File: src/rtl/test_i9672_trigger_monitor_sat_counter.sv
// Saturating up-counter with synchronous clear; clear wins over increment.
module sat_counter #(
  parameter int W = 8
) (
  input  logic         clk,
  input  logic         rst_n,
  input  logic         inc,
  input  logic         clr,
  output logic [W-1:0] q
);
  logic [W-1:0] q_q, q_d;

  always_comb begin
    q_d = q_q;
    if (clr)                 q_d = '0;
    else if (inc && ~&q_q)   q_d = q_q + 1'b1;
  end

  always_ff @(posedge clk or negedge rst_n) begin
    if (!rst_n) q_q <= '0;
    else        q_q <= q_d;
  end

  assign q = q_q;
endmodule

File: config.mk
export PLATFORM = ihp-sg13g2
export DESIGN_NAME = sat_counter
export DESIGN_NICKNAME = d
export VERILOG_FILES = /design/src/rtl/test_i9672_trigger_monitor_sat_counter.sv
export SDC_FILE = /design/constraint.sdc
export NUM_CORES = 1
export LEC_CHECK = 0
export ABC_AREA = 1
export BUFFER_PORTS_ARGS = -buffer_cell sg13g2_buf_4
export CORE_AREA = 30 30 93 96
export DETAILED_ROUTE_END_ITERATION = 8
export DIE_AREA = 0 0 123 126
export PLACE_DENSITY = 0.4
export SLEW_MARGIN = 5
export SYNTH_ARGS = -nofsm -noshare
export SYNTH_HDL_FRONTEND = slang
export SYNTH_SLANG_ARGS = --single-unit
File: constraint.sdc
create_clock -name clk -period 1.5 [get_ports clk]
set_input_delay 0.075 -clock clk [delete_from_list [all_inputs] [get_ports clk]]
set_output_delay 0.075 -clock clk [all_outputs]
set_load 0.01 [all_outputs]
## Word-level counts from Yosys, hierarchy flattened

Index checks and enable logic that the tools add are counted.

- RAM bits: 0
- Bits in read-only memories: 0
- Latch bits: 0
- Output and inout bits: 8
- Flip-flop bits (word level): 8
- Memories kept: 0
- Bits of input ports: 4

- Add/sub/neg operators: 1
- Shifts and indexed selects: 0
- Mux-type cells: 2
- Bitwise logic cells: 0
- Reduce and logical (&&, ||, !) cells: 4
- $mul: 0
- Eq/ne operators: 0
- $lt $le $gt $ge: 0
- Divide/modulo/power cells: 0

Operators by type and width:

| kind | count |
|---|---|
| 8-bit 2-to-1 mux | 2 |
| 8-bit by 1-bit adder with 8-bit output, second input constant | 1 |
| 8-bit AND reduction | 1 |
| 2-bit nonzero test | 1 |
| 1-bit logical AND | 1 |
| 1-bit logical NOT | 1 |

## Depth between registers and ports, before layout

Gate-level depths: netlist of the first run.

- Depth in word-level cells: 5
- Gate-level depth with buffers: 7

## Least setup slack after synthesis of the first run

Ideal clock, no wire load.

- Path kind: reg2reg
- Start: register q_q[0], in the netlist q[0]
- End: register q_q[4], in the netlist q[4]
- Period minus slack after synthesis: 1.140 ns
- Data arrival time: 1.021 ns
- Slack: 0.360 ns
- Cell stages (with the launch flop): 8
- Path buffers: 0
- Path through: dfrbpq_1 -> nand3_1 -> nor3_2 -> nand4_1 -> nand2_2 -> nand2_2 -> nand2_1 -> nand2_1

- Cells in the longest elaborated chain, start to end: 4
- Elaborated cells between the ends (all ways): 7
- Classes of those cells: add/sub (1); mux (2); reduce/logical (4)

Ends and longest elaborated chain:

| what | RTL line | RTL |
|---|---|---|
| start, declared | 11 | `logic [W-1:0] q_q, q_d;` |
| start signal, assigned | 21 | `else q_q <= q_d;` |
| parallel branches: the longest is 4 deep, another holds 8-bit by 1-bit adder with 8-bit output | - |  |

Several ways; the timed one is not identified. The select of a mux whose other input is x is not followed.
A chain may end at the register's enable or synchronous reset.

## Worst setup path after layout of the first run

- Start: register q_q[0], in the netlist q[0]
- End: register q_q[5], in the netlist q[5]

Same word-level chain as after synthesis.

==> summary.json, run 1 <==
{
  "status": {
    "run_status": "finished, final reports clean"
  },
  "timing": {
    "rsz0062_at_grt": "no",
    "relSlewSlack_pct": 93.9,
    "final.hold.worst_slack_ns": 0.0520,
    "worstMarginPinSlew_ns": 0.154,
    "final_min_period_over_clock_period_pct": 74.1,
    "timing.final.setup_violations": 0,
    "timing.final.crit_period_ns": 1.11,
    "worst_clock_skew_ns": 0.00224,
    "fin_setup_tns_ns": 0,
    "max_fanout_violation_count": 0,
    "finalMaxSlewViolations": 0,
    "max_freq_mhz": 900,
    "timing.final.hold_violations": 0
  },
  "critical_path": {
    "timing.critical_path.to_type": "flip-flop",
    "crit_chain": "nand3_1, nor3_2, nand4_1, nand2_2, nand2_2, nand2_1, nand2_1",
    "timing.reg2reg.setup_slack_ns": 0.39,
    "critical_path.slowest_cell": "dfrbpq_1",
    "critPathKind": "flip-flop to flip-flop",
    "timing.rr.end": "q[5]",
    "crit_required_ns": 1.54,
    "maximum_fanout_along_the_worst_path": 7,
    "setup.worst_path.start": "q[0]",
    "launch_point_of_the_worst_reg_to_reg_path": "q[0]",
    "worst-r2r-cell-count": 7,
    "data_arrival_critical_path_ns": 1.16,
    "timing.critical_path.slowest_cell_delay_ns": 0.24,
    "cp-start-kind": "flip-flop"
  },
  "power_and_ir_drop": {
    "share_seq_of_total_power_pct": 72.3,
    "pwr-share-clk_pct": 21.0,
    "cellInternalPower_mw": 0.345,
    "ir_worst_vdd_uv": 1290,
    "power.density_mw_per_mm2": 411,
    "leakagePower_nw": 189,
    "switching_share_pct": 15.8,
    "power.net_switching_mw": 0.0649,
    "comb_power_share_pct": 6.7
  },
  "placement": {
    "detailed_place.area_um2": 969,
    "placed_cells": 68,
    "detailedPlacementHpwl_um": 1330,
    "io_buffer_count": 11,
    "globalplace.congestion": 0.498
  },
  "route": {
    "drt-total-wl_um": 1630,
    "via_count": 393,
    "final_antenna_violating_net_count": 0,
    "drt_first_iter_violations": 9,
    "drt-vias-per-instance": 5.54,
    "drcViolationCount": 0,
    "firstDrtPassIters": 4,
    "detail_route.wl_per_cell_um": 23.0
  },
  "logic_synthesis": {
    "main_combinational_cell_family_by_area_after_synthesis": "simple AND/OR/NAND/NOR gates",
    "yosysWarnings": 1,
    "synth-seq-area-share_pct": 48.9,
    "post_synthesis_cell_area_um2": 802,
    "avgSynthCellArea_um2": 14.3,
    "portion_of_netlist_area_occupied_by_mux_cells_pct": 0,
    "synthTopCellsByArea": "dfrbpq_1 (49%), nand3_1 (10%), nand2_1 (10%)",
    "synth_compound_gate_area_share_pct": 4.52,
    "synthesis.nets": 60,
    "postSynthRegisterBits": 8,
    "yosysTopAreaCell": "dfrbpq_1",
    "post_synthesis_simple_gate_area_fraction_pct": 36.7,
    "post-synth-top-area-fraction_pct": 48.9,
    "synth_xor_area_share_pct": 3.62,
    "syn_inst": 56,
    "ys_types": 13
  },
  "clock_tree": {
    "clkLatencyLatePin_ns": 0.15,
    "clock_tree.buffer_depth": 2,
    "postCtsSetupBuffers": 0,
    "clkSlewWorstSetupHoldPaths_ns": 0.05,
    "cts_buffers": 3,
    "h-tree-depth": 1,
    "cts_root_buf": "buf_2",
    "cts.sinks": 8,
    "cts_repair_resize_count": 0,
    "cts_tree": "done",
    "postCtsHoldBufs": 0
  },
  "final_layout": {
    "diodes": 0,
    "largest_register_ffs": 8,
    "area_growth_syn_to_layout_pct": 24.2,
    "final_util_pct": 24.8,
    "final_design_area_no_fill_um2": 996,
    "nNetsFinal": 77,
    "post_route_cells_drive_above_1_share_pct": 23.9,
    "most-common-layout-cells": "nand2_1 (11), buf_4 (11), nand3_1 (9), inv_1 (8), dfrbpq_1 (8)",
    "finish.cell_count_without_fillers": 71,
    "final.fill_count": 297
  },
  "floorplanning": {
    "floorplan.tapcells": 0,
    "initial_cell_density_of_the_core_pct": 20.0,
    "die-area_mm2": 0.0155,
    "ios": 12,
    "die_y_um": 126,
    "core_area_mm2": 0.00401,
    "std_cell_rows": 17,
    "dieWidth_um": 123
  },
  "worst_hold_path": {
    "holdCritPathClass": "input port to flip-flop",
    "capture_endpoint_of_the_worst_hold_path": "q[7]",
    "worstHoldPathCells": 2,
    "worst_hold_startpoint": "clr"
  },
  "global_routing": {
    "gr-usage-metal3_pct": 3.38,
    "grt_use_total_pct": 1.58,
    "grt_overflow_total": 0,
    "globalRoutemetal2Util_pct": 2.84,
    "antenna_found_initial": 0,
    "first_global_vias": 405,
    "grtUsagemetal4_pct": 0,
    "grt.busiest_layer": "Metal3",
    "grt_max_degree": 9,
    "grt_pass1_wl_um": 2520
  },
  "job": {
    "maxCapViolations": 0
  }
}
## power by group through the flow
stage	Clock [mW]	Combinational [mW]	Sequential, mW
after CTS	0.0890	0.0284	0.296
after floorplan	0	0.0101	0.301
after global routing	0.0965	0.0306	0.296
final	0.0861	0.0273	0.296
after global placement	0	0.0291	0.301
after detailed placement	0	0.0283	0.301
## layout make-up
type                       count  area (um2)  share of cell area (%)
sequential                     8         392                    39.3
multi-input combinational     39         359                    36.1
timing repair buffer          13         174                    17.5
inverter                       8        43.5                    4.37
clock buffer                   3        27.2                    2.73
## metal layers
layer	wire length, um	vias up	part of all wire, %
Metal5	0	-	0
Metal1	-	225	-
Metal3	909	4	56
Metal2	685	164	42
Metal4	39	0	2.4
## per-stage QoR
stage	setup slack, ns	power (mW)
finish	0.389	0.410
global route	0.226	0.424
CTS	0.376	0.414
detailed placement	0.389	0.329
global placement	0.402	0.330
floorplan	0.360	0.311
## how the worst max path moves through the flow
stage / slack (ns) / endpoint
2_1_floorplan: 0.36 / q[4]
3_3_place_gp: 0.40 / q[5]
3_5_place_dp: 0.39 / q[5]
4_1_cts: 0.38 / q[5]
5_1_grt: 0.23 / q[2]
6_report: 0.39 / q[5]
## worst max-delay path: cells and delay by family, from the launching register on
kind	cells	cell delay (ns)
and+or+nand+nor	7	0.76
DFF	1	0.24
## logic make-up after synthesis
kind of cell           after synthesis
AO/OA/AOI/OAI                        4
XOR/XNOR                             2
buffers and inverters                9
flip-flops                           8
AND/OR/NAND/NOR                     33
## synthesized netlist by cell type
cell type,count
nor3_1,2
inv_1,8
nor3_2,1
buf_1,1
nor2_1,3
xor2_1,1
a21oi_1,4
dfrbpq_1,8
nand2_2,2
nand2_1,11
nand3_1,9
nand4_1,5
xnor2_1,1
(Power assumes the default switching activity.)
==> run 2, diff against run 1 <==
--- a/config.mk
+++ b/config.mk
@@ -10,7 +10,7 @@
 export CORE_AREA = 30 30 93 96
 export DETAILED_ROUTE_END_ITERATION = 8
 export DIE_AREA = 0 0 123 126
-export PLACE_DENSITY = 0.4
+export PLACE_DENSITY = 0.41
 export SLEW_MARGIN = 5
 export SYNTH_ARGS = -nofsm -noshare
 export SYNTH_HDL_FRONTEND = slang
==> constraint.sdc (replaced) <==
create_clock -name clk -period 0.9 [get_ports clk]
set_input_delay 0.045 -clock clk [delete_from_list [all_inputs] [get_ports clk]]
set_output_delay 0.045 -clock clk [all_outputs]
set_load 0.01 [all_outputs]
==> run 2 against run 1 <==
Against the previous run: the run now ends with setup timing unresolved; die area stayed put; worst setup slack worse by 0.45 ns; clock skew is 0.0032 ns higher; highest routed layer is now Metal3; cell count is 13% higher; sequential power is 66% higher; worst hold slack worse by 0.027 ns; global-route usage is 0.24 points higher; via count is 5.3% higher; count of clock-buffer cells in the layout is 1 higher; register-to-register slack worse by 0.45 ns.
==> summary.json, run 2 (synthesis gave the netlist of run 1 again) <==
{
  "status": {
    "run_status": "finished, violations left",
    "failing_checks": "setup timing"
  },
  "floorplanning": {
    "core_area_mm2": 0.00401,
    "floorplan.tapcells": 0,
    "ios": 12,
    "std_cell_rows": 17,
    "die-area_mm2": 0.0155,
    "initial_cell_density_of_the_core_pct": 20.0,
    "die_y_um": 126,
    "dieWidth_um": 123
  },
  "global_routing": {
    "grt_use_total_pct": 1.82,
    "grt_overflow_total": 0,
    "grt_pass1_wl_um": 2970,
    "grt_max_degree": 9,
    "first_global_vias": 462,
    "antenna_found_initial": 0
  },
  "route": {
    "drcViolationCount": 0,
    "drt-total-wl_um": 1810,
    "drt-vias-per-instance": 5.18,
    "final_antenna_violating_net_count": 0,
    "drt_first_iter_violations": 25,
    "detail_route.wl_per_cell_um": 22.6,
    "via_count": 414,
    "firstDrtPassIters": 3
  },
  "critical_path": {
    "timing.critical_path.slowest_cell_delay_ns": 0.19,
    "crit_chain": "nand3_1, nor3_2, nand4_1, nand2_2, nand2_2, nand2_1, nand2_1",
    "timing.critical_path.to_type": "flip-flop",
    "maximum_fanout_along_the_worst_path": 7,
    "data_arrival_critical_path_ns": 1.01,
    "critical_path.top_delay_family": "simple AND/OR/NAND/NOR gates",
    "crit_required_ns": 0.95,
    "critical_path_buf_inv_count": 0,
    "critPathKind": "flip-flop to flip-flop",
    "cp-start-kind": "flip-flop",
    "critical_path.slowest_cell": "dfrbpq_2"
  },
  "timing": {
    "rsz0062_at_grt": "yes",
    "final.hold.worst_slack_ns": 0.0247,
    "fin_setup_tns_ns": -0.322,
    "timing.final.hold_violations": 0,
    "max_freq_mhz": 1030,
    "worst_clock_skew_ns": 0.00547,
    "timing.final.crit_period_ns": 0.966,
    "timing.final.setup_violations": 7,
    "postLayoutSetupSlackWorst_ns": -0.0662,
    "final_min_period_over_clock_period_pct": 107,
    "worstMarginPinSlew_ns": 0.165,
    "finalMaxSlewViolations": 0,
    "relSlewSlack_pct": 93.4,
    "max_fanout_violation_count": 0
  },
  "clock_tree": {
    "cts_root_buf": "buf_2",
    "postCtsHoldBufs": 0,
    "cts_tree": "done",
    "clock_tree.buffer_depth": 2,
    "cts_buffers": 3,
    "clkLatencyLatePin_ns": 0.15,
    "cts.sinks": 8,
    "h-tree-depth": 1,
    "clkSlewWorstSetupHoldPaths_ns": 0.05
  },
  "worst_hold_path": {
    "holdCritPathClass": "input port to flip-flop"
  },
  "final_layout": {
    "nNetsFinal": 85,
    "largest_register_ffs": 8,
    "most-common-layout-cells": "buf_4 (11), nand3_1 (9), nand2_1 (9), inv_1 (8), buf_1 (8)",
    "diodes": 0,
    "area_growth_syn_to_layout_pct": 35.1,
    "final_common_cell": "buf_4",
    "post_route_cells_drive_above_1_share_pct": 32.5
  },
  "placement": {
    "io_buffer_count": 11,
    "detailedPlacementHpwl_um": 1460,
    "globalplace.congestion": 0.478
  },
  "power_and_ir_drop": {
    "power.density_mw_per_mm2": 649,
    "post-layout-total-power_mw": 0.703,
    "leakagePower_nw": 183,
    "ir_worst_vdd_uv": 3670
  },
  "job": {
    "maxCapViolations": 0
  }
}
-- run 2: cell count changes in the layout (fill, tap and decap cells not counted), sizes merged --
cell  change
buf       +9
-- run 2: final timing paths --
check / from / end / slack [ns] / cells past startpoint
max: q[2] / q[4] / -0.07 / 7
min: clr / q[7] / 0.02 / 2
max reg2reg: q[2] / q[4] / -0.07 / 7
min reg2reg: q[7] / q[7] / 0.34 / 2
max in group asynchronous: rst_n / q[2] / 0.76 / 1
min in group asynchronous: rst_n / q[3] / 0.11 / 1
-- run 2: timing repair --
item,in CTS,in global routing
endpoints found under the setup margin,8,8
setup buffers,0,1
pin swaps,4,1
gates resized for setup,0,5
-- run 2: metal layers --
metal   vias up  wire length, um  global-route usage [%]
Metal1      241                -                       -
Metal2      173              942                    4.00
Metal3        0              866                    3.35
Metal4        0                0                       0
Metal5        -                0                       0
-- run 2: power by group --
| group | total [mW] | switching [mW] | internal (mW) |
|---|---|---|---|
| clock network | 0.156 | 0.0777 | 0.0783 |
| logic | 0.0553 | 0.0316 | 0.0237 |
| registers | 0.492 | 0.00181 | 0.490 |
| total | 0.703 | 0.111 | 0.592 |
-- run 2: area by class of cell --
| cell class | count | area, um2 |
|---|---|---|
| fill | 296 | 2930 |
| clock buffer | 4 | 34.5 |
| sequential | 8 | 397 |
| inverter | 8 | 43.5 |
| timing repair buffer | 21 | 238 |
| multi-input combinational | 39 | 370 |
-- run 2: worst reg2reg max path, stage by stage (launching register included) --
cell	delay, ns
dfrbpq_2	0.19
nand3_1	0.12
nor3_2	0.11
nand4_1	0.16
nand2_2	0.13
nand2_2	0.08
nand2_1	0.04
nand2_1	0.04
-- run 2: metrics by stage --
stage	std cells	util, %	setup slack (ns)	area, um2
after floorplan	56	-	-0.239	807
after global placement	75	25.6	-0.111	1030
after detailed placement	75	25.6	-0.117	1030
after CTS	79	26.5	-0.0815	1060
after global routing	80	27.0	-0.190	1080
final	80	27.0	-0.0662	1080
